--- config.mk ---
export PLATFORM = asap7
export DESIGN_NAME = pwm_deadtime_gen_flat
export DESIGN_NICKNAME = d
export VERILOG_FILES = /design/src/rtl/pwm_deadtime_gen_if.sv /design/src/rtl/pwm_deadtime_gen.sv /design/src/flat_wrapper.sv
export SDC_FILE = /design/constraint.sdc
export NUM_CORES = 1
export LEC_CHECK = 0
export BUFFER_PORTS_ARGS = -buffer_cell BUFx2_ASAP7_75t_R
export CAP_MARGIN = 10
export CELL_PAD_IN_SITES_DETAIL_PLACEMENT = 1
export CELL_PAD_IN_SITES_GLOBAL_PLACEMENT = 2
export CORE_UTILIZATION = 38
export CORNER = TC
export CTS_CLUSTER_SIZE = 12
export DETAILED_ROUTE_END_ITERATION = 8
export PLACE_DENSITY_LB_ADDON = 0.1
export SLEW_MARGIN = 20
export SYNTH_ARGS = -nofsm -noshare
export SYNTH_HDL_FRONTEND = slang
export SYNTH_SLANG_ARGS = --single-unit
--- constraint.sdc ---
# times in ps, capacitances in fF
create_clock -name CLK -period 620 [get_ports CLK]
set_clock_uncertainty 5 [all_clocks]
set_input_delay 155 -clock CLK [delete_from_list [all_inputs] [get_ports CLK]]
set_output_delay 155 -clock CLK [all_outputs]
set_load 2 [all_outputs]
--- src/rtl/pwm_deadtime_gen_if.sv ---
// rtl/pwm_deadtime_gen_if.sv - carrier/reference inputs and gate outputs of the dead-time PWM stage
interface pwm_deadtime_gen_if #(
  parameter int DT_W = 8
);
  logic                   EN;
  logic                   SYNC;
  logic signed [9:0]      CARRIER;
  logic signed [9:0]      MOD_REF;
  logic        [DT_W-1:0] DEAD_TIME;
  logic                   CMP_RAW;
  logic                   PWM_H;
  logic                   PWM_L;
  logic                   DT_BUSY;

  modport master (
    output EN, SYNC, CARRIER, MOD_REF, DEAD_TIME,
    input  CMP_RAW, PWM_H, PWM_L, DT_BUSY
  );

  modport slave (
    input  EN, SYNC, CARRIER, MOD_REF, DEAD_TIME,
    output CMP_RAW, PWM_H, PWM_L, DT_BUSY
  );
endinterface

--- src/rtl/pwm_deadtime_gen.sv ---
// rtl/pwm_deadtime_gen.sv - naturally sampled PWM with complementary gates and dead time
module pwm_deadtime_gen #(
  parameter int CARRIER_MAX = 364,
  parameter int DT_DEFAULT  = 8,
  parameter int DT_W        = 8
) (
  input  logic              CLK,
  input  logic              RST_N,
  pwm_deadtime_gen_if.slave bus
);
  localparam logic signed [9:0] POS_MAX = 10'(CARRIER_MAX);
  localparam logic signed [9:0] NEG_MAX = 10'(-CARRIER_MAX);

  typedef enum logic [2:0] {OFF, DT_TO_H, H_ON, DT_TO_L, L_ON} state_t;

  state_t            state, state_nxt;
  logic [DT_W-1:0]   cnt, cnt_nxt, dt_load;
  logic [DT_W-1:0]   dt_act;
  logic signed [9:0] ref_act, ref_clamped;
  logic              cmp_raw, pwm_h, pwm_l, dt_busy;

  always_comb begin
    ref_clamped = bus.MOD_REF;
    if (bus.MOD_REF > POS_MAX)
      ref_clamped = POS_MAX;
    else if (bus.MOD_REF < NEG_MAX)
      ref_clamped = NEG_MAX;
  end

  // A zero dead time still yields one both-off cycle so the gates never switch directly.
  assign dt_load = (dt_act == '0) ? DT_W'(1) : dt_act;

  always_comb begin
    state_nxt = state;
    cnt_nxt   = cnt;
    if (!bus.EN) begin
      state_nxt = OFF;
      cnt_nxt   = '0;
    end else begin
      case (state)
        OFF: begin
          state_nxt = cmp_raw ? DT_TO_H : DT_TO_L;
          cnt_nxt   = dt_load;
        end
        DT_TO_H, DT_TO_L: begin
          if (cnt <= DT_W'(1)) begin
            state_nxt = cmp_raw ? H_ON : L_ON;
            cnt_nxt   = '0;
          end else begin
            cnt_nxt = cnt - DT_W'(1);
          end
        end
        H_ON: begin
          if (!cmp_raw) begin
            state_nxt = DT_TO_L;
            cnt_nxt   = dt_load;
          end
        end
        L_ON: begin
          if (cmp_raw) begin
            state_nxt = DT_TO_H;
            cnt_nxt   = dt_load;
          end
        end
        default: begin
          state_nxt = OFF;
          cnt_nxt   = '0;
        end
      endcase
    end
  end

  // Gate outputs are decoded from the next state so they change on the same edge as the state.
  always_ff @(posedge CLK) begin
    if (!RST_N) begin
      ref_act <= '0;
      dt_act  <= DT_W'(DT_DEFAULT);
      cmp_raw <= 1'b0;
      state   <= OFF;
      cnt     <= '0;
      pwm_h   <= 1'b0;
      pwm_l   <= 1'b0;
      dt_busy <= 1'b0;
    end else begin
      if (bus.SYNC) begin
        ref_act <= ref_clamped;
        dt_act  <= bus.DEAD_TIME;
      end
      cmp_raw <= (ref_act > bus.CARRIER);
      state   <= state_nxt;
      cnt     <= cnt_nxt;
      pwm_h   <= (state_nxt == H_ON);
      pwm_l   <= (state_nxt == L_ON);
      dt_busy <= (state_nxt == DT_TO_H) || (state_nxt == DT_TO_L);
    end
  end

  assign bus.CMP_RAW = cmp_raw;
  assign bus.PWM_H   = pwm_h;
  assign bus.PWM_L   = pwm_l;
  assign bus.DT_BUSY = dt_busy;
endmodule
--- src/flat_wrapper.sv ---
// flat-port wrapper written by rule: the top's interface ports become plain ports
module pwm_deadtime_gen_flat 
#(
  parameter int CARRIER_MAX = 364,
  parameter int DT_DEFAULT  = 8,
  parameter int DT_W        = 8
)
  (CLK, RST_N, bus_EN, bus_SYNC, bus_CARRIER, bus_MOD_REF, bus_DEAD_TIME, bus_CMP_RAW, bus_PWM_H, bus_PWM_L, bus_DT_BUSY);
  pwm_deadtime_gen_if #(.DT_W(DT_W)) bus_i ();
  input  logic CLK;
  input  logic RST_N;
  input wire logic [$bits(bus_i.EN)-1:0] bus_EN;
  input wire logic [$bits(bus_i.SYNC)-1:0] bus_SYNC;
  input wire logic [$bits(bus_i.CARRIER)-1:0] bus_CARRIER;
  input wire logic [$bits(bus_i.MOD_REF)-1:0] bus_MOD_REF;
  input wire logic [$bits(bus_i.DEAD_TIME)-1:0] bus_DEAD_TIME;
  output wire logic [$bits(bus_i.CMP_RAW)-1:0] bus_CMP_RAW;
  output wire logic [$bits(bus_i.PWM_H)-1:0] bus_PWM_H;
  output wire logic [$bits(bus_i.PWM_L)-1:0] bus_PWM_L;
  output wire logic [$bits(bus_i.DT_BUSY)-1:0] bus_DT_BUSY;
  assign bus_i.EN = bus_EN;
  assign bus_i.SYNC = bus_SYNC;
  assign bus_i.CARRIER = bus_CARRIER;
  assign bus_i.MOD_REF = bus_MOD_REF;
  assign bus_i.DEAD_TIME = bus_DEAD_TIME;
  assign bus_CMP_RAW = bus_i.CMP_RAW;
  assign bus_PWM_H = bus_i.PWM_H;
  assign bus_PWM_L = bus_i.PWM_L;
  assign bus_DT_BUSY = bus_i.DT_BUSY;
  pwm_deadtime_gen #(.CARRIER_MAX(CARRIER_MAX), .DT_DEFAULT(DT_DEFAULT), .DT_W(DT_W)) u_core (.CLK(CLK), .RST_N(RST_N), .bus(bus_i));
endmodule
==> impl_results.md, run 1 <==
- Outcome: finished clean
- Required time of the worst setup path: around 460 ps
- Leakage: roughly 25 nW
- TNS Setup: 0 ps
- Per-cell routed wire length: approximately 1.7 microns
- IO Pins: 36
- Residual DRC: 0
- Hold path endpoint: u_core.cnt[6]$_SDFFE_PN0P_
- Yosys cell types: 32
- FF-to-FF path depth: 5
- Final GP Congestion: around 0.53
- Worst Hold Class: register to register
- Dominant cell type by area after synthesis: DFFHQNx1
- Post-CTS setup buffers: 0
- Initial drt markers: slightly below 50
- Htree depth: 2
- CTS Root Cell: BUFx2
- Mapped Cells: about 220
- Mapped Nets: approximately 250
- GRT Total Usage: under 10%
- Crit share post-route: between 50% and 60%
- First-pass iteration count of the detailed router: 3
- Slowest cell on crit path: DFFHQNx1
- Pins over their slew limit: 0
- Post-DP HPWL: ~420 microns
- Cell Chain, Critical Path: INVx3 > BUFx2
- Die Span Y: 10.3 microns
- Post-CTS sizing: 0
- Pin count of the biggest net entering global routing: 27
- Min cycle time layout: approximately 340 ps
- Port Buf Inserts: 35
- Max-Cap Viols: 0
- Number of buffers created by CTS: 5
- Mean post-synth cell area: 0.122 sq um
- Via count: just over 2000
- Worst Tran Pin Value: 104 ps
- Layout cell share with drive strength beyond 1: around 43%
- Slew HR: about two thirds
- Synth top area share: between 30% and 40%
- Global route overflow: 0
- Synth area leaders: DFFHQNx1 (34%), OA211x2 (7.5%), AO32x1 (6.6%), INVx1 (5.8%), AO21x1 (5.0%)
- Core area: 66.9 sq um
- Via/cell ratio: around 6.5
- Worst Slack Setup Final: ~280 ps
- Commonest cells after routing, fill and taps aside: BUFx2 (41), INVx1 (35), DFFHQNx1 (31)
- CTS tree: done
- Die area: about 110 sq um
- FF-to-FF setup slack: 375 ps
- RSZ-0062 raised after global routing: false
- #FFs+latches synth: 31
- Clock Sinks: 31
- Ant diodes: 0
- Critical path's largest stage delay: slightly below 90 ps
- Die W: roughly 10 microns
- Setup CP Type: register to output port
- Maximum clock path buffer count: 2
- Top_reg_cell synth: DFFHQNx1
- Achievable clock frequency: slightly below 3 GHz
- Maximum vdd drop: a little over 0.0009 V
- PD cells: between 4000 and 5000 nW/um^2
- Mapped Area: approximately 26 sq um
- Dpl ws: between 200 and 300 ps
- Wirelength, routed: roughly 540 microns
- # setup viols final: 0
- First-pass GRT wire length: just under 900 microns
- Nets: ~280
- Worst-path clk slew: approximately 30 ps
- CP Capture Type: output port
- Latest clock arrival within the worst-skew pair: between 50 and 60 ps
- # rows: 30
- Reg-to-Reg Start: u_core.state[0]$_SDFF_PN0_
- Area growth syn-to-layout: 16.2%
- Hold-fix buffers, CTS: 0
- ANT nets after route: 0
- Worst Hold Launch: u_core.cnt[6]$_SDFFE_PN0P_
- Initial Util: between 30% and 40%
- Vias in the first global route: 1909
- Sequential share of the synthesized area: between 30% and 40%
- Post-synth ARST share: 0%
- Worst-path maximum fanout: 8
- Synth warn: 1
- Hold Vio Cnt, Final: 0
- CP Data Arrival Time: approximately 180 ps
- Crit start category: register
- Worst hold path depth: 2
- FF-to-FF End: u_core.cnt[5]$_SDFFE_PN0P_
- Commonest non-fill, non-tap cell in the layout: BUFx2
-- cell families (layout without fill, tap and decap cells) --
group                    after synthesis  in the layout  share of synthesized area [%]
buffers and inverters                 47             82                           9.47
AO/OA/AOI/OAI                         62             62                           26.1
flip-flops                            31             31                           34.3
adder cells (fa/ha/maj)                4              4                           1.99
XOR/XNOR                               9              9                           5.48
AND/OR/NAND/NOR                       63             63                           22.5
-- per-layer routing --
metal | vias to the layer above | track usage [%] | wire length (microns)
M1 | 818 | - | -
M2 | 1077 | 16.0 | 258
M3 | 101 | 10.0 | 213
M4 | 23 | 2.69 | 46
M5 | 0 | 2.38 | 20
M6 | 0 | 0 | 0
M7 | - | 0 | 0
-- final cells by class --
cell class | count | area (sq um)
Multi-Input combinational cell | 138 | 14.8
Sequential cell | 31 | 9.04
Inverter | 39 | 1.78
Tap cell | 60 | 1.75
Fill cell | 473 | 36.3
Timing Repair Buffer | 35 | 2.55
Clock buffer | 8 | 0.671
-- synth_stat cells, drive strengths merged, types with 4 or more instances --
cell    number
AND4         7
OA211       17
AND3         8
XOR2         6
AND2        13
AO21        15
NOR2         5
BUF          8
INV         39
NAND2       16
OA21         8
AO32        15
OR2          8
DFFHQN      31
MAJ          4
-- registers in the layout, summed over array words and instances (netlist names) --
name and flops:
u_core.ref_act 10, u_core.cnt 8, u_core.dt_act 8, u_core.state 3, u_core.bus.CMP_RAW 1, u_core.bus.PWM_H 1
-- power by group --
group,leakage [nW],internal (mW),switching [mW],total [mW]
registers,6.97,0.0634,0.00462,0.0681
logic,16.9,0.0198,0.0170,0.0368
clock network,0.682,0.0156,0.0202,0.0358
total,24.6,0.0988,0.0418,0.141
-- metrics by stage --
| stage | cell area, sq um | utilization [%] | power (mW) | hold WS, ps | instances |
|---|---|---|---|---|---|
| 3_3_place_gp | 29.9 | 44.7 | 0.107 | 64.9 | 303 |
| 3_5_place_dp | 29.9 | 44.7 | 0.107 | 64.2 | 303 |
| 6_report | 30.6 | 45.7 | 0.141 | 64.3 | 311 |
| 5_1_grt | 30.6 | 45.7 | 0.145 | 66.7 | 311 |
| 4_1_cts | 30.6 | 45.7 | 0.141 | 63.7 | 311 |
| 2_1_floorplan | 26.3 | - | 0.0998 | 57.2 | 216 |
-- critical path: cells and delay by family, from the launching register on --
family	cells	cell delay [ps]
buf+inv	2	40
flops	1	88
-- worst max-delay path by stage --
stage	from	to	depth (start not counted)
2_1_floorplan	bus_MOD_REF[2]	u_core.ref_act[3]$_SDFFE_PN0P_	5
3_3_place_gp	bus_SYNC	u_core.ref_act[1]$_SDFFE_PN0P_	5
3_5_place_dp	bus_SYNC	u_core.ref_act[5]$_SDFFE_PN0P_	5
4_1_cts	u_core.state[0]$_SDFF_PN0_	bus_DT_BUSY	2
5_1_grt	u_core.state[0]$_SDFF_PN0_	bus_DT_BUSY	2
6_report	u_core.state[0]$_SDFF_PN0_	bus_DT_BUSY	2
Note: power is estimated with default switching activity, not from simulation.
==> run 2, diff against run 1 <==
--- a/config.mk
+++ b/config.mk
@@ -5,11 +5,12 @@
 export SDC_FILE = /design/constraint.sdc
 export NUM_CORES = 1
 export LEC_CHECK = 0
+export ABC_AREA = 1
 export BUFFER_PORTS_ARGS = -buffer_cell BUFx2_ASAP7_75t_R
 export CAP_MARGIN = 10
 export CELL_PAD_IN_SITES_DETAIL_PLACEMENT = 1
 export CELL_PAD_IN_SITES_GLOBAL_PLACEMENT = 2
-export CORE_UTILIZATION = 38
+export CORE_UTILIZATION = 36
 export CORNER = TC
 export CTS_CLUSTER_SIZE = 12
 export DETAILED_ROUTE_END_ITERATION = 8
==> constraint.sdc (replaced) <==
# times in ps, capacitances in fF
create_clock -name CLK -period 350 [get_ports CLK]
set_clock_uncertainty 5 [all_clocks]
set_input_delay 87.5 -clock CLK [delete_from_list [all_inputs] [get_ports CLK]]
set_output_delay 87.5 -clock CLK [all_outputs]
set_load 2 [all_outputs]
==> impl_results.md, run 2 <==
- GR Util M3: approximately a tenth
- Wirelength, routed: between 500 and 600 microns
- Mapped Nets: roughly 260
- Slew HR: about 71%
- Mapped Area: roughly 28 sq um
- #FFs+latches synth: 31
- IO Pins: 36
- Dominant cell type by area after synthesis: DFFHQNx1
- Post-CTS sizing: 0
- Adder-cell share of the synthesized area: 0.922%
- Mean post-synth cell area: 0.123 sq um
- Initial drt markers: 46
- FF-to-FF path depth: 7
- Initial Util: 37.2%
- Top flop regs: u_core.ref_act: 10 flops, u_core.cnt: 8 flops, u_core.dt_act: 8 flops
- Core area: between 70 and 80 sq um
- Top reg by flops: u_core.ref_act
- Global route overflow: 0
- Synth area leaders: DFFHQNx1 (32%), AOI21x1 (11%), NAND2x1 (8.6%), AO21x1 (6.8%), OAI21x1 (6.1%)
- Finished Cell Area: 33.4 sq um
- Commonest non-fill, non-tap cell in the layout: BUFx2
- Worst Hold Class: input pin to register
- Hold Vio Cnt, Final: 0
- Layout cell share with drive strength beyond 1: between 30 and 40%
- Crit share post-route: slightly below 80%
- Ant diodes: 0
- Mapped Cells: around 230
- CP Capture Type: output port
- Compound-Gate Fraction of Synth Area: between 30 and 40%
- Final Hold Slack: roughly 46 ps
- RSZ-0062 raised after global routing: false
- M4 Use GR: 2.41%
- Final GP Congestion: approximately 0.53
- Cells after DPL: approximately 330
- Count leader, synth: DFFHQNx1
- Die W: 10.9 microns
- Top_reg_cell synth: DFFHQNx1
- Setup CP Type: register to output port
- Min cycle time layout: roughly 270 ps
- ANT nets after route: 0
- Htree depth: 2
- CTS Root Cell: BUFx2
- Leakage: about 26 nW
- Synthesized-area fraction occupied by and/or/nand/nor cells: between 20% and 30%
- Number of buffers created by CTS: 5
- Pins over their slew limit: 0
- Number of flip-flops in the largest register: 10
- Reg-to-Reg Start: u_core.cnt[3]$_SDFFE_PN0P_
- Final Core Density: between 40% and 50%
- Dpl ws: 91.1 ps
- CP Data Arrival Time: about 180 ps
- Yosys cell types: 27
- Worst-path clk slew: roughly 35 ps
- Port Buf Inserts: 35
- GRT Max-Usage Layer: M2
- Latest clock arrival within the worst-skew pair: 53 ps
- XOR/XNOR Fraction of Synth Area: between 6 and 7%
- Worst Slack Setup Final: around 80 ps
- Largest family of logic cells by synthesized area: compound AO/OA/AOI/OAI gates
- First-pass iteration count of the detailed router: 3
- Synth warn: 1
- Via/cell ratio: approximately 5.9
- CTS tree: done
- Die area: 119 sq um
- Outcome: finished clean
- Worst-path maximum fanout: 4
- Maximum vdd drop: ~0.0018 V
- M2 Use GR: between 10% and 20%
- Die Span Y: around 11 microns
- Via count: ~2000
- FF-to-FF End: u_core.cnt[5]$_SDFFE_PN0P_
- Critical Path Source: u_core.state[0]$_SDFF_PN0_
- Post-synth ARST share: 0%
- Achievable clock frequency: between 3 and 4 GHz
- Residual DRC: 0
- Post-DP HPWL: between 400 and 500 microns
- FF-to-FF setup slack: around 100 ps
- Nets: 302
- Per-cell routed wire length: between 1.5 and 2 microns
- Synth top area share: 31.8%
- Clock Sinks: 31
- Non-Filler Instances: between 300 and 400
- First-pass GRT wire length: ~910 microns
- GRT Total Usage: ~6%
- Hold-fix buffers, CTS: 0
- Pin count of the biggest net entering global routing: 18
- Vias in the first global route: about 2000
- Worst Tran Pin Value: between 90 and 100 ps
- Max-Cap Viols: 0
- Commonest cells after routing, fill and taps aside: BUFx2 (40), DFFHQNx1 (31), NAND2x1 (28)
- Post-CTS setup buffers: 0
- Maximum clock path buffer count: 2
- # setup viols final: 0
- Required time of the worst setup path: approximately 260 ps
- Crit start category: register
- Total power: approximately 0.28 mW
- Sequential share of the synthesized area: a little under a third
- # rows: 32
- CP Capture Point: bus_DT_BUSY
- PD cells: about 8200 nW/um^2
- Commonest cells in the netlist: DFFHQNx1 (31), NAND2x1 (28), AOI21x1 (27), AO21x1 (22), INVx1 (22)
- Placed inst area: 32.7 sq um
- TNS Setup: 0 ps
- Area growth syn-to-layout: 17.4%
-- run 2: where the power goes --
group          internal (mW)  switching [mW]  leakage, nW
clock                 0.0295          0.0400        0.853
sequential             0.113         0.00892         6.98
combinational         0.0394          0.0444         18.0
total                  0.182          0.0932         25.8
-- run 2: worst min path at each step --
stage / cells after the start / startpoint / end
after CTS: 2 / bus_SYNC / u_core.ref_act[9]$_SDFFE_PN0P_
final: 2 / bus_SYNC / u_core.ref_act[8]$_SDFFE_PN0P_
after detailed placement: 2 / u_core.cnt[7]$_SDFFE_PN0P_ / u_core.cnt[7]$_SDFFE_PN0P_
after global routing: 2 / bus_DEAD_TIME[0] / u_core.dt_act[0]$_SDFFE_PN0P_
after floorplan: 2 / u_core.cnt[7]$_SDFFE_PN0P_ / u_core.cnt[7]$_SDFFE_PN0P_
after global placement: 2 / u_core.cnt[7]$_SDFFE_PN0P_ / u_core.cnt[7]$_SDFFE_PN0P_
-- run 2: kinds of logic after synthesis --
kind of cell,Yosys count
flops,31
xor+xnor,11
fa+ha+maj,2
buf+inv,30
compound gates,87
simple gates,70
-- run 2: area by class of cell --
class	instances	area [sq um]
clock buffers	6	0.569
multi-input cells	170	17.9
flip-flops and latches	31	9.04
fillers	529	43.1
clock inverters	2	0.175
inverters	26	1.27
well taps	64	1.87
repair buffers	36	2.64
-- run 2: per-layer routing --
metal | wire length (microns) | vias to the layer above
M4 | 32 | 22
M3 | 214 | 61
M7 | 0 | -
M2 | 264 | 1049
M6 | 0 | 0
M1 | - | 853
M5 | 22 | 0
-- run 2: critical path, stage by stage, from the launching register on --
cell and delay [ps]:
DFFHQNx1 69, INVx1 28, BUFx2 28
==> run 3, diff against run 2 <==
==> constraint.sdc (replaced) <==
# times in ps, capacitances in fF
create_clock -name CLK -period 285 [get_ports CLK]
set_clock_uncertainty 5 [all_clocks]
set_input_delay 71.25 -clock CLK [delete_from_list [all_inputs] [get_ports CLK]]
set_output_delay 71.25 -clock CLK [all_outputs]
set_load 2 [all_outputs]
==> impl_results.md, run 3 (same netlist as run 2, synthesis figures left out) <==
- Reg-to-Reg Start: u_core.cnt[4]$_SDFFE_PN0P_
- Vias in the first global route: approximately 2000
- IO Pins: 36
- Residual DRC: 0
- Max-Cap Viols: 0
- Dpl ws: about 40 ps
- Commonest cells after routing, fill and taps aside: BUFx2 (40), DFFHQNx1 (31), NAND2x1 (28)
- Post-CTS sizing: 0
- Via/cell ratio: a little under 6
- Die Span Y: 10.9 microns
- Port Buf Inserts: 35
- Wirelength, routed: 530 microns
- Worst Tran Pin Value: 92.7 ps
- Ant diodes: 0
- Required time of the worst setup path: 209 ps
- Post-DP HPWL: approximately 440 microns
- Hold path endpoint: u_core.dt_act[0]$_SDFFE_PN0P_
- Top reg by flops: u_core.ref_act
- Critical path's largest stage delay: 69 ps
- Number of flip-flops in the largest register: 10
- First-pass GRT wire length: ~900 microns
- Core area: between 70 and 80 sq um
- Worst Hold Class: input pin to register
- Worst Hold Launch: bus_DEAD_TIME[0]
- Layout cell share with drive strength beyond 1: between 30% and 40%
- Leakage: around 27 nW
- FF-to-FF End: u_core.cnt[5]$_SDFFE_PN0P_
- Clock Sinks: 31
- Crit start category: register
- Initial drt markers: 36
- Per-cell routed wire length: 1.57 microns
- Total power: just over 0.4 mW
- Outcome: finished clean
- Number of buffers created by CTS: 5
- Crit share post-route: between 80 and 90%
- Sw Share: between 20 and 30%
- ANT nets after route: 0
- CTS Root Cell: BUFx2
- P_sw: about 0.11 mW
- Maximum clock path buffer count: 2
- FF-to-FF path depth: 7
- Slowest cell on crit path: DFFHQNx1
- Cells after DPL: 329
- First-pass iteration count of the detailed router: 2
- Via count: ~2000
- Setup CP Type: register to output port
- PD cells: about 12000 nW/um^2
- FF-to-FF setup slack: around 41 ps
- Final Hold Slack: slightly below 30 ps
- Hold Vio Cnt, Final: 0
- Pin count of the biggest net entering global routing: 14
- Initial Util: between 30% and 40%
- Area growth syn-to-layout: 20.5%
- Maximum vdd drop: ~0.0033 V
- Pins over their slew limit: 0
- Die area: 119 sq um
- TNS Setup: 0 ps
- Worst-path maximum fanout: 4
- Final GP Congestion: 0.533
- Achievable clock frequency: 3.93 GHz
- CP Capture Type: output port
- Worst hold path depth: 2
- Die W: between 10 and 15 microns
- Worst Slack Setup Final: 30.5 ps
- Commonest non-fill, non-tap cell in the layout: BUFx2
- RSZ-0062 raised after global routing: false
- CTS tree: done
- Comb power frac: between 20 and 30%
- Min cycle time layout: between 200 and 300 ps
- Nets: 304
- # rows: 32
- Post-CTS setup buffers: 0
- Global route overflow: 0
- Flop pwr share: about 37%
- GRT Total Usage: between 5 and 6%
- Slew HR: a little under three quarters
- Clock power share: 37.3%
- Non-Filler Instances: around 340
- Worst-path clk slew: ~36 ps
- # setup viols final: 0
- CP Data Arrival Time: around 180 ps
- Top flop regs: u_core.ref_act: 10 flops, u_core.cnt: 8 flops, u_core.dt_act: 8 flops
- Cell Chain, Critical Path: INVx1 > BUFx2
- Int Power: between 0.2 and 0.3 mW
- Htree depth: 2
- Hold-fix buffers, CTS: 0
- Latest clock arrival within the worst-skew pair: around 53 ps
[run 3: cell type report]
| type | instances | area (sq um) |
|---|---|---|
| fillers | 535 | 42.2 |
| well taps | 64 | 1.87 |
| inverters | 26 | 1.27 |
| repair buffers | 38 | 2.81 |
| flip-flops and latches | 31 | 9.04 |
| clock buffers | 8 | 1.44 |
| multi-input cells | 170 | 17.9 |
[run 3: stage by stage]
step	area, sq um	util, %
finish	34.3	44.8
detailed placement	32.8	42.9
global route	34.3	44.8
global placement	32.8	42.9
floorplan	28.5	-
CTS	34.3	44.8
[run 3: worst max-delay path by stage]
stage / from / to / slack [ps] / cells past startpoint
finish: u_core.state[0]$_SDFF_PN0_ / bus_DT_BUSY / 31 / 2
global route: u_core.state[0]$_SDFF_PN0_ / bus_DT_BUSY / 19 / 2
CTS: u_core.state[0]$_SDFF_PN0_ / bus_DT_BUSY / 28 / 2
detailed placement: u_core.cnt[4]$_SDFFE_PN0P_ / u_core.cnt[5]$_SDFFE_PN0P_ / 40 / 7
global placement: u_core.cnt[4]$_SDFFE_PN0P_ / u_core.cnt[5]$_SDFFE_PN0P_ / 41 / 7
floorplan: u_core.bus.CMP_RAW$_SDFF_PN0_ / u_core.cnt[0]$_SDFFE_PN0P_ / 58 / 7
[run 3: layer usage]
layer / global-route usage (%) / routed length, microns / up-vias
M1: - / - / 857
M3: 9.40 / 212 / 52
M6: 0 / 0 / 0
M4: 2.21 / 28 / 21
M5: 2.43 / 22 / 0
M7: 0 / 0 / -
M2: 14.8 / 266 / 1053
[run 3: power by group through the flow]
stage / clock network [mW] / registers (mW) / logic [mW]
2_1_floorplan: 0 / 0.153 / 0.0856
3_3_place_gp: 0 / 0.155 / 0.105
3_5_place_dp: 0 / 0.155 / 0.105
4_1_cts: 0.152 / 0.149 / 0.105
5_1_grt: 0.158 / 0.150 / 0.110
6_report: 0.151 / 0.149 / 0.104
[run 3: critical path: cells and delay by family, from the launching register on]
kind                   cells  cell delay (ps)
buffers and inverters      2               55
flip-flops                 1               69
